[src/rtl/mem_wb_forward.sv]
// MEM/WB pipeline registers with EX-stage operand forwarding, load-use
// detection and a retired-instruction counter.
module mem_wb_forward #(
  parameter int DATA_W = 32
) (
  input  logic              clk,
  input  logic              rst_n,
  input  logic              stall,
  input  logic              flush,
  input  logic              ex_valid,
  input  logic              ex_regWrite,
  input  logic              ex_memToReg,
  input  logic [DATA_W-1:0] ex_aluResult,
  input  logic [4:0]        ex_writeReg,
  input  logic [DATA_W-1:0] mem_rdata,
  input  logic [4:0]        ex_rs,
  input  logic [4:0]        ex_rt,
  input  logic [DATA_W-1:0] readRs,
  input  logic [DATA_W-1:0] readRt,
  output logic [DATA_W-1:0] opA,
  output logic [DATA_W-1:0] opB,
  output logic [1:0]        fwdA,
  output logic [1:0]        fwdB,
  output logic              load_use_stall,
  output logic              wb_regWrite,
  output logic [4:0]        wb_writeReg,
  output logic [DATA_W-1:0] wb_writeData,
  output logic [31:0]       retired
);

  localparam logic [1:0] FWD_RF = 2'b00;
  localparam logic [1:0] FWD_W  = 2'b01;
  localparam logic [1:0] FWD_M  = 2'b10;

  logic              vld_p1, regwrite_p1, memtoreg_p1;
  logic [DATA_W-1:0] aluresult_p1;
  logic [4:0]        writereg_p1;

  logic              vld_p2, regwrite_p2, memtoreg_p2;
  logic [DATA_W-1:0] aluresult_p2, memdata_p2;
  logic [4:0]        writereg_p2;

  logic [31:0]       retired_q;

  logic m_fwd_rs, m_fwd_rt, w_fwd_rs, w_fwd_rt, m_alu_wr, m_load_wr;

  // EX -> M boundary; a held or squashed EX slot becomes a bubble
  always_ff @(posedge clk or negedge rst_n) begin
    if (!rst_n) begin
      vld_p1       <= 1'b0;
      regwrite_p1  <= 1'b0;
      memtoreg_p1  <= 1'b0;
      aluresult_p1 <= '0;
      writereg_p1  <= '0;
    end else if (stall || flush) begin
      vld_p1       <= 1'b0;
      regwrite_p1  <= 1'b0;
      memtoreg_p1  <= 1'b0;
      aluresult_p1 <= '0;
      writereg_p1  <= '0;
    end else begin
      vld_p1       <= ex_valid;
      regwrite_p1  <= ex_regWrite;
      memtoreg_p1  <= ex_memToReg;
      aluresult_p1 <= ex_aluResult;
      writereg_p1  <= ex_writeReg;
    end
  end

  // M -> W boundary plus retirement count
  always_ff @(posedge clk or negedge rst_n) begin
    if (!rst_n) begin
      vld_p2       <= 1'b0;
      regwrite_p2  <= 1'b0;
      memtoreg_p2  <= 1'b0;
      aluresult_p2 <= '0;
      memdata_p2   <= '0;
      writereg_p2  <= '0;
      retired_q    <= '0;
    end else begin
      vld_p2       <= vld_p1;
      regwrite_p2  <= regwrite_p1;
      memtoreg_p2  <= memtoreg_p1;
      aluresult_p2 <= aluresult_p1;
      memdata_p2   <= memtoreg_p1 ? mem_rdata : '0;
      writereg_p2  <= writereg_p1;
      if (vld_p2)
        retired_q <= retired_q + 32'd1;
    end
  end

  assign retired      = retired_q;
  assign wb_writeReg  = writereg_p2;
  assign wb_writeData = memtoreg_p2 ? memdata_p2 : aluresult_p2;
  assign wb_regWrite  = vld_p2 & regwrite_p2 & (writereg_p2 != 5'd0);

  // A load's data is not available in M, so only ALU results forward from there
  assign m_alu_wr  = vld_p1 & regwrite_p1 & ~memtoreg_p1 & (writereg_p1 != 5'd0);
  assign m_load_wr = vld_p1 & regwrite_p1 &  memtoreg_p1 & (writereg_p1 != 5'd0);

  assign m_fwd_rs = m_alu_wr & (writereg_p1 == ex_rs);
  assign m_fwd_rt = m_alu_wr & (writereg_p1 == ex_rt);
  assign w_fwd_rs = wb_regWrite & (writereg_p2 == ex_rs);
  assign w_fwd_rt = wb_regWrite & (writereg_p2 == ex_rt);

  assign load_use_stall = m_load_wr & ((writereg_p1 == ex_rs) | (writereg_p1 == ex_rt));

  always_comb begin
    fwdA = FWD_RF;
    fwdB = FWD_RF;
    opA  = readRs;
    opB  = readRt;
    if (m_fwd_rs) begin
      fwdA = FWD_M;
      opA  = aluresult_p1;
    end else if (w_fwd_rs) begin
      fwdA = FWD_W;
      opA  = wb_writeData;
    end
    if (m_fwd_rt) begin
      fwdB = FWD_M;
      opB  = aluresult_p1;
    end else if (w_fwd_rt) begin
      fwdB = FWD_W;
      opB  = wb_writeData;
    end
  end

endmodule

[config.mk]
export PLATFORM = asap7
export DESIGN_NAME = mem_wb_forward
export DESIGN_NICKNAME = d
export VERILOG_FILES = /design/src/rtl/mem_wb_forward.sv
export SDC_FILE = /design/constraint.sdc
export NUM_CORES = 1
export LEC_CHECK = 0
export ABC_AREA = 1
export BUFFER_PORTS_ARGS = -buffer_cell BUFx2_ASAP7_75t_R
export CAP_MARGIN = 5
export CORE_MARGIN = 3
export CORE_UTILIZATION = 49
export CORNER = TC
export CTS_CLUSTER_DIAMETER = 40
export DETAILED_ROUTE_END_ITERATION = 7
export GPL_TIMING_DRIVEN = 0
export MAX_ROUTING_LAYER = M5
export PLACE_DENSITY_LB_ADDON = 0.15
export SYNTH_ARGS = -nofsm -noshare
export SYNTH_HDL_FRONTEND = slang
export SYNTH_SLANG_ARGS = --single-unit
[constraint.sdc]
# times in ps, capacitances in fF
create_clock -name clk -period 312 [get_ports clk]
set_input_delay 62.4 -clock clk [delete_from_list [all_inputs] [get_ports clk]]
set_output_delay 62.4 -clock clk [all_outputs]
set_load 1 [all_outputs]
==> results.yml, run 1 <==
setup_path:
  critPathArrivalTime_ps: 368
  r2r-start: "retired[0]"
  path_delay_family: "simple AND/OR/NAND/NOR gates"
  slowest_stage: "DFFASRHQNx1"
  rr_endpoint: "retired[22]"
  start_kind: "flip-flop"
  cp_num_cells: 9
  critPathKind: "reg2out"
  crit_required_ps: 250
  path_cells: "XOR2x2 > NAND3x1 > NOR2x1 > NAND2x2 > INVx4 > BUFx12f > NAND2x1 > OAI21x1 > BUFx2"
  r2r_cells: 7
  r2r_slack_ps: 22
  crit_fanout: 10
  startpoint: "writereg_p1[2]"
  crit_end: "opB[28]"
  max_stage_delay_ps: 76
  path_buf_inv: 3
  endpoint_kind: "output pin"
power:
  power_density_nw_per_um2: 6510
  pwr-share-seq_pct: 33.8
  clock_power_share_pct: 44.2
  ir_drop_mv: 4.000
  p_sw_mw: 0.3698
  internal_power_mw: 0.7713
  leakage_nw: 152.4
  p_comb_share_pct: 22.1
  switching_share_pct: 32.40
final_layout:
  fillers: 1388
  area_growth_pct: 39.57
  diodes: 0
  final_cell_mix: "BUFx2, INVx1, DFFASRHQNx1, TIEHIx1, OAI21x1"
  fin_nets: 1617
  drive_gt1_share_pct: 44.19
  mostFrequentLayoutCell: "BUFx2"
sta:
  slew_violations: 0
  fin_setup_tns_ps: -8449
  clock_skew_ps: 6.237
  setup_slack_ps: -118.3
  final-setup-viol-count: 101
  rsz0062_at_grt: "yes"
  worst_slew_pin_slew_ps: 127.7
  finalHoldViolations: 0
  slew_headroom_pct: 60.10
  period_share_pct: 137.9
  period_needed_ps: 430.3
  fmax_mhz: 2324
grt:
  grt_max_degree: 52
  track_usage_pct: 11.92
  grt_pass1_vias: 9018
  grt_pass1_wl_um: 5472
  gr-total-overflow: 0
cts:
  insertion_delay_ps: 84
  ctsLongestPathBuffers: 2
  clkSlewWorstSetupHoldPaths_ps: 17
  ctsHtreeMaxLevel: 4
  root_buffer: "BUFx4"
  cts_tree: "done"
  clock-sinks: 144
  cts_buffers: 17
floorplan:
  coreArea_um2: 250.3
  pin_count: 289
  die_x_um: 22.01
  die_h_um: 22.01
  num_rows: 58
  initial_core_util_pct: 50.17
  dieArea_um2: 484.4
synth:
  yosysSeqAreaShare_pct: 43.46
  yosysUniqueCellTypes: 29
  synth_seq_cells: 144
  synth-warning-count: 1
  syn-instance-count: 946
  avgSynthCellArea_um2: 0.1328
  synth_area_um2: 125.6
detailed_routing:
  viasPerCell: 6.166
  detail-route-antenna-nets: 0
  wl_m3_um: 1674
  wl_m4_um: 559
  drt-initial-drc-count: 183
  vias: 9841
  drt_wl_total_um: 3790
  drc: 0
  dr.pass1.iters: 4
  post_drt_wl_per_cell_um: 2.375
  wl_m2_um: 1325
placed_design:
  dp_hpwl_um: 3010
  port_buffers: 288
  dpl_worst_slack_ps: -54.82
  gp_congestion: 0.6111
worst_hold_path:
  hp-class: "in2reg"
  hold_depth: 3
flow_run:
  drv_cap: 0
status:
  violations: "setup timing"
  outcome: "complete, but fails checks"
## power by group through the flow
| stage | Sequential [mW] | Combinational (mW) | Clock [mW] |
|---|---|---|---|
| after global placement | 0.393 | 0.219 | 0 |
| after floorplan | 0.390 | 0.128 | 0 |
| after detailed placement | 0.393 | 0.224 | 0 |
| after global routing | 0.386 | 0.267 | 0.526 |
| after CTS | 0.385 | 0.253 | 0.511 |
| final | 0.385 | 0.252 | 0.504 |
## state kept, by name (all words and copies together) (netlist names), 5 cells and up
signal / flops
aluresult_p1: 32
aluresult_p2: 32
memdata_p2: 32
retired: 32
wb_writeReg: 5
writereg_p1: 5
## cell type report
type	count	area, µm²	area share, %
sequential	144	54.59	31.14
inverter	154	6.867	3.917
multi-input combinational	570	59.81	34.12
timing repair buffer	393	32.99	18.82
buffer	43	6.226	3.552
tie	144	6.299	3.593
clock buffer	22	3.995	2.279
clock inverter	10	1.137	0.6488
tap	116	3.383	1.930
## logic make-up after synthesis
| group | after synthesis | share of synthesized area (%) |
|---|---|---|
| AND/OR/NAND/NOR | 354 | 25.48 |
| other | 1 | 0.03483 |
| XOR/XNOR | 36 | 4.597 |
| buffers and inverters | 231 | 10.51 |
| AO/OA/AOI/OAI | 180 | 15.92 |
| flip-flops | 144 | 43.46 |
## timing repair
item | in CTS | in global routing
hold buffers | 73 | 0
setup endpoints to repair | 102 | 102
hold endpoints to repair | 87 | 0
resized for setup | 188 | 40
setup buffers | 14 | 13
pin swaps | 7 | 13
cloned | 4 | 2
## Yosys cell counts, drive strengths merged
| library cell | count | area, µm² |
|---|---|---|
| AND2 | 77 | 6.736 |
| AND3 | 55 | 4.811 |
| AND4 | 2 | 0.2041 |
| AO21 | 33 | 2.887 |
| AOI21 | 14 | 1.633 |
| BUF | 77 | 6.357 |
| DFFASRHQN | 144 | 54.59 |
| INV | 154 | 6.838 |
| NAND2 | 88 | 7.815 |
| NAND3 | 7 | 1.254 |
| NOR2 | 116 | 10.15 |
| NOR3 | 3 | 0.4811 |
| OA21 | 3 | 0.3062 |
| OA211 | 1 | 0.1166 |
| OAI21 | 129 | 15.05 |
| OR2 | 3 | 0.2624 |
| OR3 | 1 | 0.08748 |
| OR4 | 2 | 0.2041 |
| TIEHI | 1 | 0.04374 |
| XNOR2 | 5 | 0.8019 |
| XOR2 | 31 | 4.972 |
## worst min-delay path: stages
cell    delay (ps)
BUFx2           15
BUFx2           17
AND3x1          15
## stage by stage
step	hold slack, ps	utilization (%)	std cells	power, mW	instance area, µm²
finish	10.54	70.03	1596	1.141	175.3
global route	5.091	70.03	1596	1.180	175.3
CTS	7.690	68.97	1586	1.149	172.6
detailed placement	54.10	62.77	1495	0.6167	157.1
global placement	52.41	62.41	1493	0.6114	156.2
floorplan	41.24	-	1089	0.5187	131.8
## metal layers
layer  global-route usage, %  up-vias  share of wire (%)
M1                         -     3769                  -
M2                     19.55     5260                 35
M3                     16.99      642                 44
M7                         -        -                  0
M4                     5.493      170                 15
M6                         -        0                  0
M5                     3.097        0                6.1
## worst min-delay path by stage
stage                     start               end  slack [ps]
2_1_floorplan             rst_n   aluresult_p1[0]          41
3_3_place_gp             vld_p1            vld_p2          52
3_5_place_dp             vld_p1            vld_p2          54
4_1_cts         ex_aluResult[5]   aluresult_p1[5]           8
5_1_grt        ex_aluResult[28]  aluresult_p1[28]           5
6_report       ex_aluResult[30]  aluresult_p1[30]          11
Power figures use the tool's default switching activity.
==> inputs of run 2 (changes only) <==
--- a/config.mk
+++ b/config.mk
@@ -9,7 +9,7 @@
 export BUFFER_PORTS_ARGS = -buffer_cell BUFx2_ASAP7_75t_R
 export CAP_MARGIN = 5
 export CORE_MARGIN = 3
-export CORE_UTILIZATION = 49
+export CORE_UTILIZATION = 54
 export CORNER = TC
 export CTS_CLUSTER_DIAMETER = 40
 export DETAILED_ROUTE_END_ITERATION = 7
==> constraint.sdc (replaced) <==
# times in ps, capacitances in fF
create_clock -name clk -period 435 [get_ports clk]
set_input_delay 87 -clock clk [delete_from_list [all_inputs] [get_ports clk]]
set_output_delay 87 -clock clk [all_outputs]
set_load 1 [all_outputs]
==> results.yml, run 2 (synthesis results as in run 1) <==
status:
  outcome: "complete, but fails checks"
  violations: "setup timing"
detailed_routing:
  drt_wl_total_um: 3689
  vias: 9746
  wl_m3_um: 1589
  drc: 0
  wl_m4_um: 556
  post_drt_wl_per_cell_um: 2.391
  drt-initial-drc-count: 207
  detail-route-antenna-nets: 0
  viasPerCell: 6.316
  wl_m2_um: 1219
  dr.pass1.iters: 4
final_layout:
  final_util_pct: 75.23
  final_cells: 1543
  final_cell_mix: "BUFx2, INVx1, DFFASRHQNx1, TIEHIx1, OAI21x1"
  drive_gt1_share_pct: 39.92
  area_growth_pct: 34.98
  fin_nets: 1573
  design_area_um2: 169.5
  diodes: 0
  mostFrequentLayoutCell: "BUFx2"
cts:
  root_buffer: "BUFx4"
  clock-sinks: 144
  insertion_delay_ps: 84
  cts_hold_buf: 0
  ctsLongestPathBuffers: 2
  clkSlewWorstSetupHoldPaths_ps: 16
  ctsHtreeMaxLevel: 4
  cts_tree: "done"
  cts_buffers: 17
floorplan:
  die_h_um: 21.25
  coreArea_um2: 225.3
  num_rows: 55
  initial_core_util_pct: 55.74
  pin_count: 289
  die_x_um: 21.25
  dieArea_um2: 451.6
grt:
  track_usage_pct: 12.47
  grt_pass1_vias: 9023
  grt_max_degree: 59
  gr-total-overflow: 0
  grt_pass1_wl_um: 5350
power:
  ir_drop_mv: 2.906
  power_density_nw_per_um2: 4668
  power_mw: 0.7914
  leakage_nw: 146.2
sta:
  worst_slew_pin_slew_ps: 116.6
  rsz0062_at_grt: "yes"
  period_share_pct: 104.9
  slew_violations: 0
  hold_ws_ps: 14.42
  fin_setup_tns_ps: -1080
  final-setup-viol-count: 67
  period_needed_ps: 456.1
  slew_headroom_pct: 63.58
  fmax_mhz: 2192
  finalHoldViolations: 0
  clock_skew_ps: 5.839
  setup_slack_ps: -21.15
setup_path:
  endpoint_kind: "output pin"
  crit_fanout: 10
  path_buf_inv: 3
  start_kind: "flip-flop"
  crit_required_ps: 348
  slowest_stage: "DFFASRHQNx1"
  path_cells: "XOR2x2 > NAND3x1 > NOR2x1 > NAND2x2 > INVx5 > BUFx12f > NAND2x1 > OAI21x1 > BUFx2"
  path_delay_family: "simple AND/OR/NAND/NOR gates"
  critPathArrivalTime_ps: 369
  max_stage_delay_ps: 75
  critPathKind: "reg2out"
placed_design:
  port_buffers: 288
  dpl_worst_slack_ps: 20.08
  gp_congestion: 0.6237
  placed_area_um2: 157.0
  dp_hpwl_um: 3000
  dpl.cell_count: 1489
worst_hold_path:
  hp-class: "in2async"
flow_run:
  drv_cap: 0
-- run 2: layer usage --
metal | up-vias | track usage, % | part of all wire (%)
M1 | 3679 | - | -
M2 | 5154 | 19.64 | 33
M3 | 715 | 17.27 | 43
M4 | 198 | 5.392 | 15
M5 | 0 | 5.148 | 8.8
M6 | 0 | - | 0
M7 | - | - | 0
-- run 2: worst paths after layout --
kind                       slack (ps)             start                to  depth (start not counted)
max                               -21    writereg_p1[2]           opA[19]                          9
min                                14             rst_n  aluresult_p2[17]                          1
max reg2reg                       144        retired[0]       retired[22]                          7
min reg2reg                        52  aluresult_p1[30]  aluresult_p2[30]                          1
max in group asynchronous         312             rst_n  aluresult_p2[30]                          2
min in group clk                   19    ex_writeReg[3]    writereg_p1[3]                          2
-- run 2: area by class of cell --
class | count | area [µm²]
inverters | 154 | 6.896
well taps | 110 | 3.208
repair buffers | 315 | 26.29
clock inverters | 8 | 0.6707
clock buffers | 21 | 4.053
multi-input cells | 570 | 59.17
fillers | 1264 | 55.81
plain buffers | 77 | 8.354
tie cells | 144 | 6.299
flip-flops and latches | 144 | 54.59
-- run 2: repair_timing --
action,4_1_cts,5_1_grt
gates resized for setup,97,38
setup buffers,14,4
setup endpoints to repair,68,68
pin swaps,2,4
gates cloned,6,1
-- run 2: power breakdown --
group | switching [mW] | internal [mW]
Clock | 0.152 | 0.200
Sequential | 0.0136 | 0.262
Combinational | 0.0839 | 0.0800
Total | 0.250 | 0.541
==> inputs of run 3 (changes only) <==
--- a/config.mk
+++ b/config.mk
@@ -8,8 +8,10 @@
 export ABC_AREA = 1
 export BUFFER_PORTS_ARGS = -buffer_cell BUFx2_ASAP7_75t_R
 export CAP_MARGIN = 5
+export CELL_PAD_IN_SITES_DETAIL_PLACEMENT = 1
+export CELL_PAD_IN_SITES_GLOBAL_PLACEMENT = 1
 export CORE_MARGIN = 3
-export CORE_UTILIZATION = 54
+export CORE_UTILIZATION = 41
 export CORNER = TC
 export CTS_CLUSTER_DIAMETER = 40
 export DETAILED_ROUTE_END_ITERATION = 7
==> results.yml, run 3 (synthesis results as in run 1) <==
status:
  outcome: "complete, but fails checks"
  violations: "setup timing"
floorplan:
  num_rows: 63
  coreArea_um2: 296.7
  die_x_um: 23.50
  dieArea_um2: 552.3
  die_h_um: 23.50
  initial_core_util_pct: 42.33
  pin_count: 289
detailed_routing:
  detail-route-antenna-nets: 0
  post_drt_wl_per_cell_um: 2.599
  drt_wl_total_um: 4059
  dr.pass1.iters: 4
  drc: 0
  drt-initial-drc-count: 128
  vias: 9740
  viasPerCell: 6.236
flow_run:
  drv_cap: 0
sta:
  slew_violations: 0
  period_share_pct: 106.6
  clock_skew_ps: 6.835
  period_needed_ps: 463.6
  slew_headroom_pct: 68.66
  rsz0062_at_grt: "yes"
  setup_slack_ps: -28.65
  final-setup-viol-count: 68
  worst_slew_pin_slew_ps: 100.3
  fmax_mhz: 2157
  finalHoldViolations: 0
grt:
  grt_pass1_wl_um: 5906
  gr-total-overflow: 0
  grt_max_degree: 58
  grt_pass1_vias: 9494
  track_usage_pct: 11.37
setup_path:
  critPathArrivalTime_ps: 377
  critPathKind: "reg2out"
  path_delay_family: "buffers and inverters"
  crit_required_ps: 348
  path_cells: "BUFx3 > XOR2x2 > NAND3x1 > NOR2x1 > NAND2x2 > INVx4 > BUFx12f > NAND2x1 > OAI21x1 > BUFx2"
  path_buf_inv: 4
  slowest_stage: "DFFASRHQNx1"
  start_kind: "flip-flop"
  max_stage_delay_ps: 68
  endpoint_kind: "output pin"
  crit_fanout: 10
cts:
  cts_hold_buf: 0
  insertion_delay_ps: 86
  clock-sinks: 144
  root_buffer: "BUFx4"
  ctsLongestPathBuffers: 2
  ctsHtreeMaxLevel: 4
  clkSlewWorstSetupHoldPaths_ps: 20
  cts_tree: "done"
  cts_buffers: 17
placed_design:
  port_buffers: 288
  dpl.cell_count: 1505
  dpl_worst_slack_ps: 18.37
  gp_congestion: 0.6193
  dp_hpwl_um: 3246
final_layout:
  seqCellArea_um2: 54.59
  fin_nets: 1573
  fillers: 2279
  diodes: 0
  multi_input_area_um2: 58.52
  final_cells: 1562
  final_cell_mix: "BUFx2, INVx1, DFFASRHQNx1, TIEHIx1, OAI21x1"
  area_growth_pct: 35.58
  mostFrequentLayoutCell: "BUFx2"
  drive_gt1_share_pct: 39.28
power:
  ir_drop_mv: 2.809
  power_density_nw_per_um2: 4770
  leakage_nw: 148.0
worst_hold_path:
  hp-class: "in2async"
==> run 3: path summary, 6_finish.rpt <==
kind	from	endpoint	slack (ps)	depth (start not counted)
max in group asynchronous	rst_n	aluresult_p1[16]	315	2
setup reg to reg	retired[0]	retired[18]	146	6
hold reg to reg	aluresult_p1[17]	aluresult_p2[17]	50	1
setup / recovery	writereg_p1[2]	opB[23]	-29	10
hold / removal	rst_n	retired[11]	11	1
min in group clk	ex_writeReg[3]	writereg_p1[3]	15	2
==> run 3: area by class of cell <==
| type | instances | share of cell area (%) |
|---|---|---|
| Multi-Input combinational cell | 570 | 34.37 |
| Sequential cell | 144 | 32.06 |
| Timing Repair Buffer | 315 | 15.81 |
| Buffer | 77 | 4.906 |
| Inverter | 154 | 4.041 |
| Tie cell | 144 | 3.699 |
| Clock buffer | 19 | 2.218 |
| Tap cell | 126 | 2.158 |
| Clock inverter | 13 | 0.7449 |
==> run 3: routing by layer <==
layer	up-vias	GRT usage, %	wire [µm]
M7	-	-	0
M6	0	-	0
M5	0	3.877	302
M4	190	5.061	498
M3	554	16.31	1791
M2	5315	17.82	1467
M1	3681	-	-
==> run 3: repair_timing <==
action                                  4_1_cts  5_1_grt
pin swaps                                     5        7
cloned                                        9        1
hold endpoints to repair                      0        0
endpoints found under the setup margin       68       68
setup buffers                                13        2
gates resized for setup                     112       32
==> run 3: power by group <==
group | switching (mW) | internal (mW)
Clock | 0.175 | 0.196
Combinational | 0.0843 | 0.0810
Sequential | 0.0137 | 0.262
==> run 3: stage by stage <==
step / total power, mW / util, % / setup TNS, ps / hold WS, ps / cell area [µm²]
finish: 0.8122 / 57.39 / -1637 / 10.51 / 170.3
CTS: 0.8189 / 56.85 / -1720 / 10.54 / 168.7
global placement: 0.4404 / 52.75 / 0 / 52.76 / 156.5
floorplan: 0.3721 / - / 0 / 51.91 / 131.8
global route: 0.8418 / 57.39 / -2683 / 7.378 / 170.3
detailed placement: 0.4447 / 53.06 / 0 / 53.15 / 157.4
==> run 3: worst reg2reg max path, stage by stage, from the launching register on <==
cell and delay [ps]:
DFFASRHQNx1 77, NOR2x1 30, NAND2x1 28, NOR2x1 28, NAND2x1 34, NOR2x1 32
XOR2x2 39
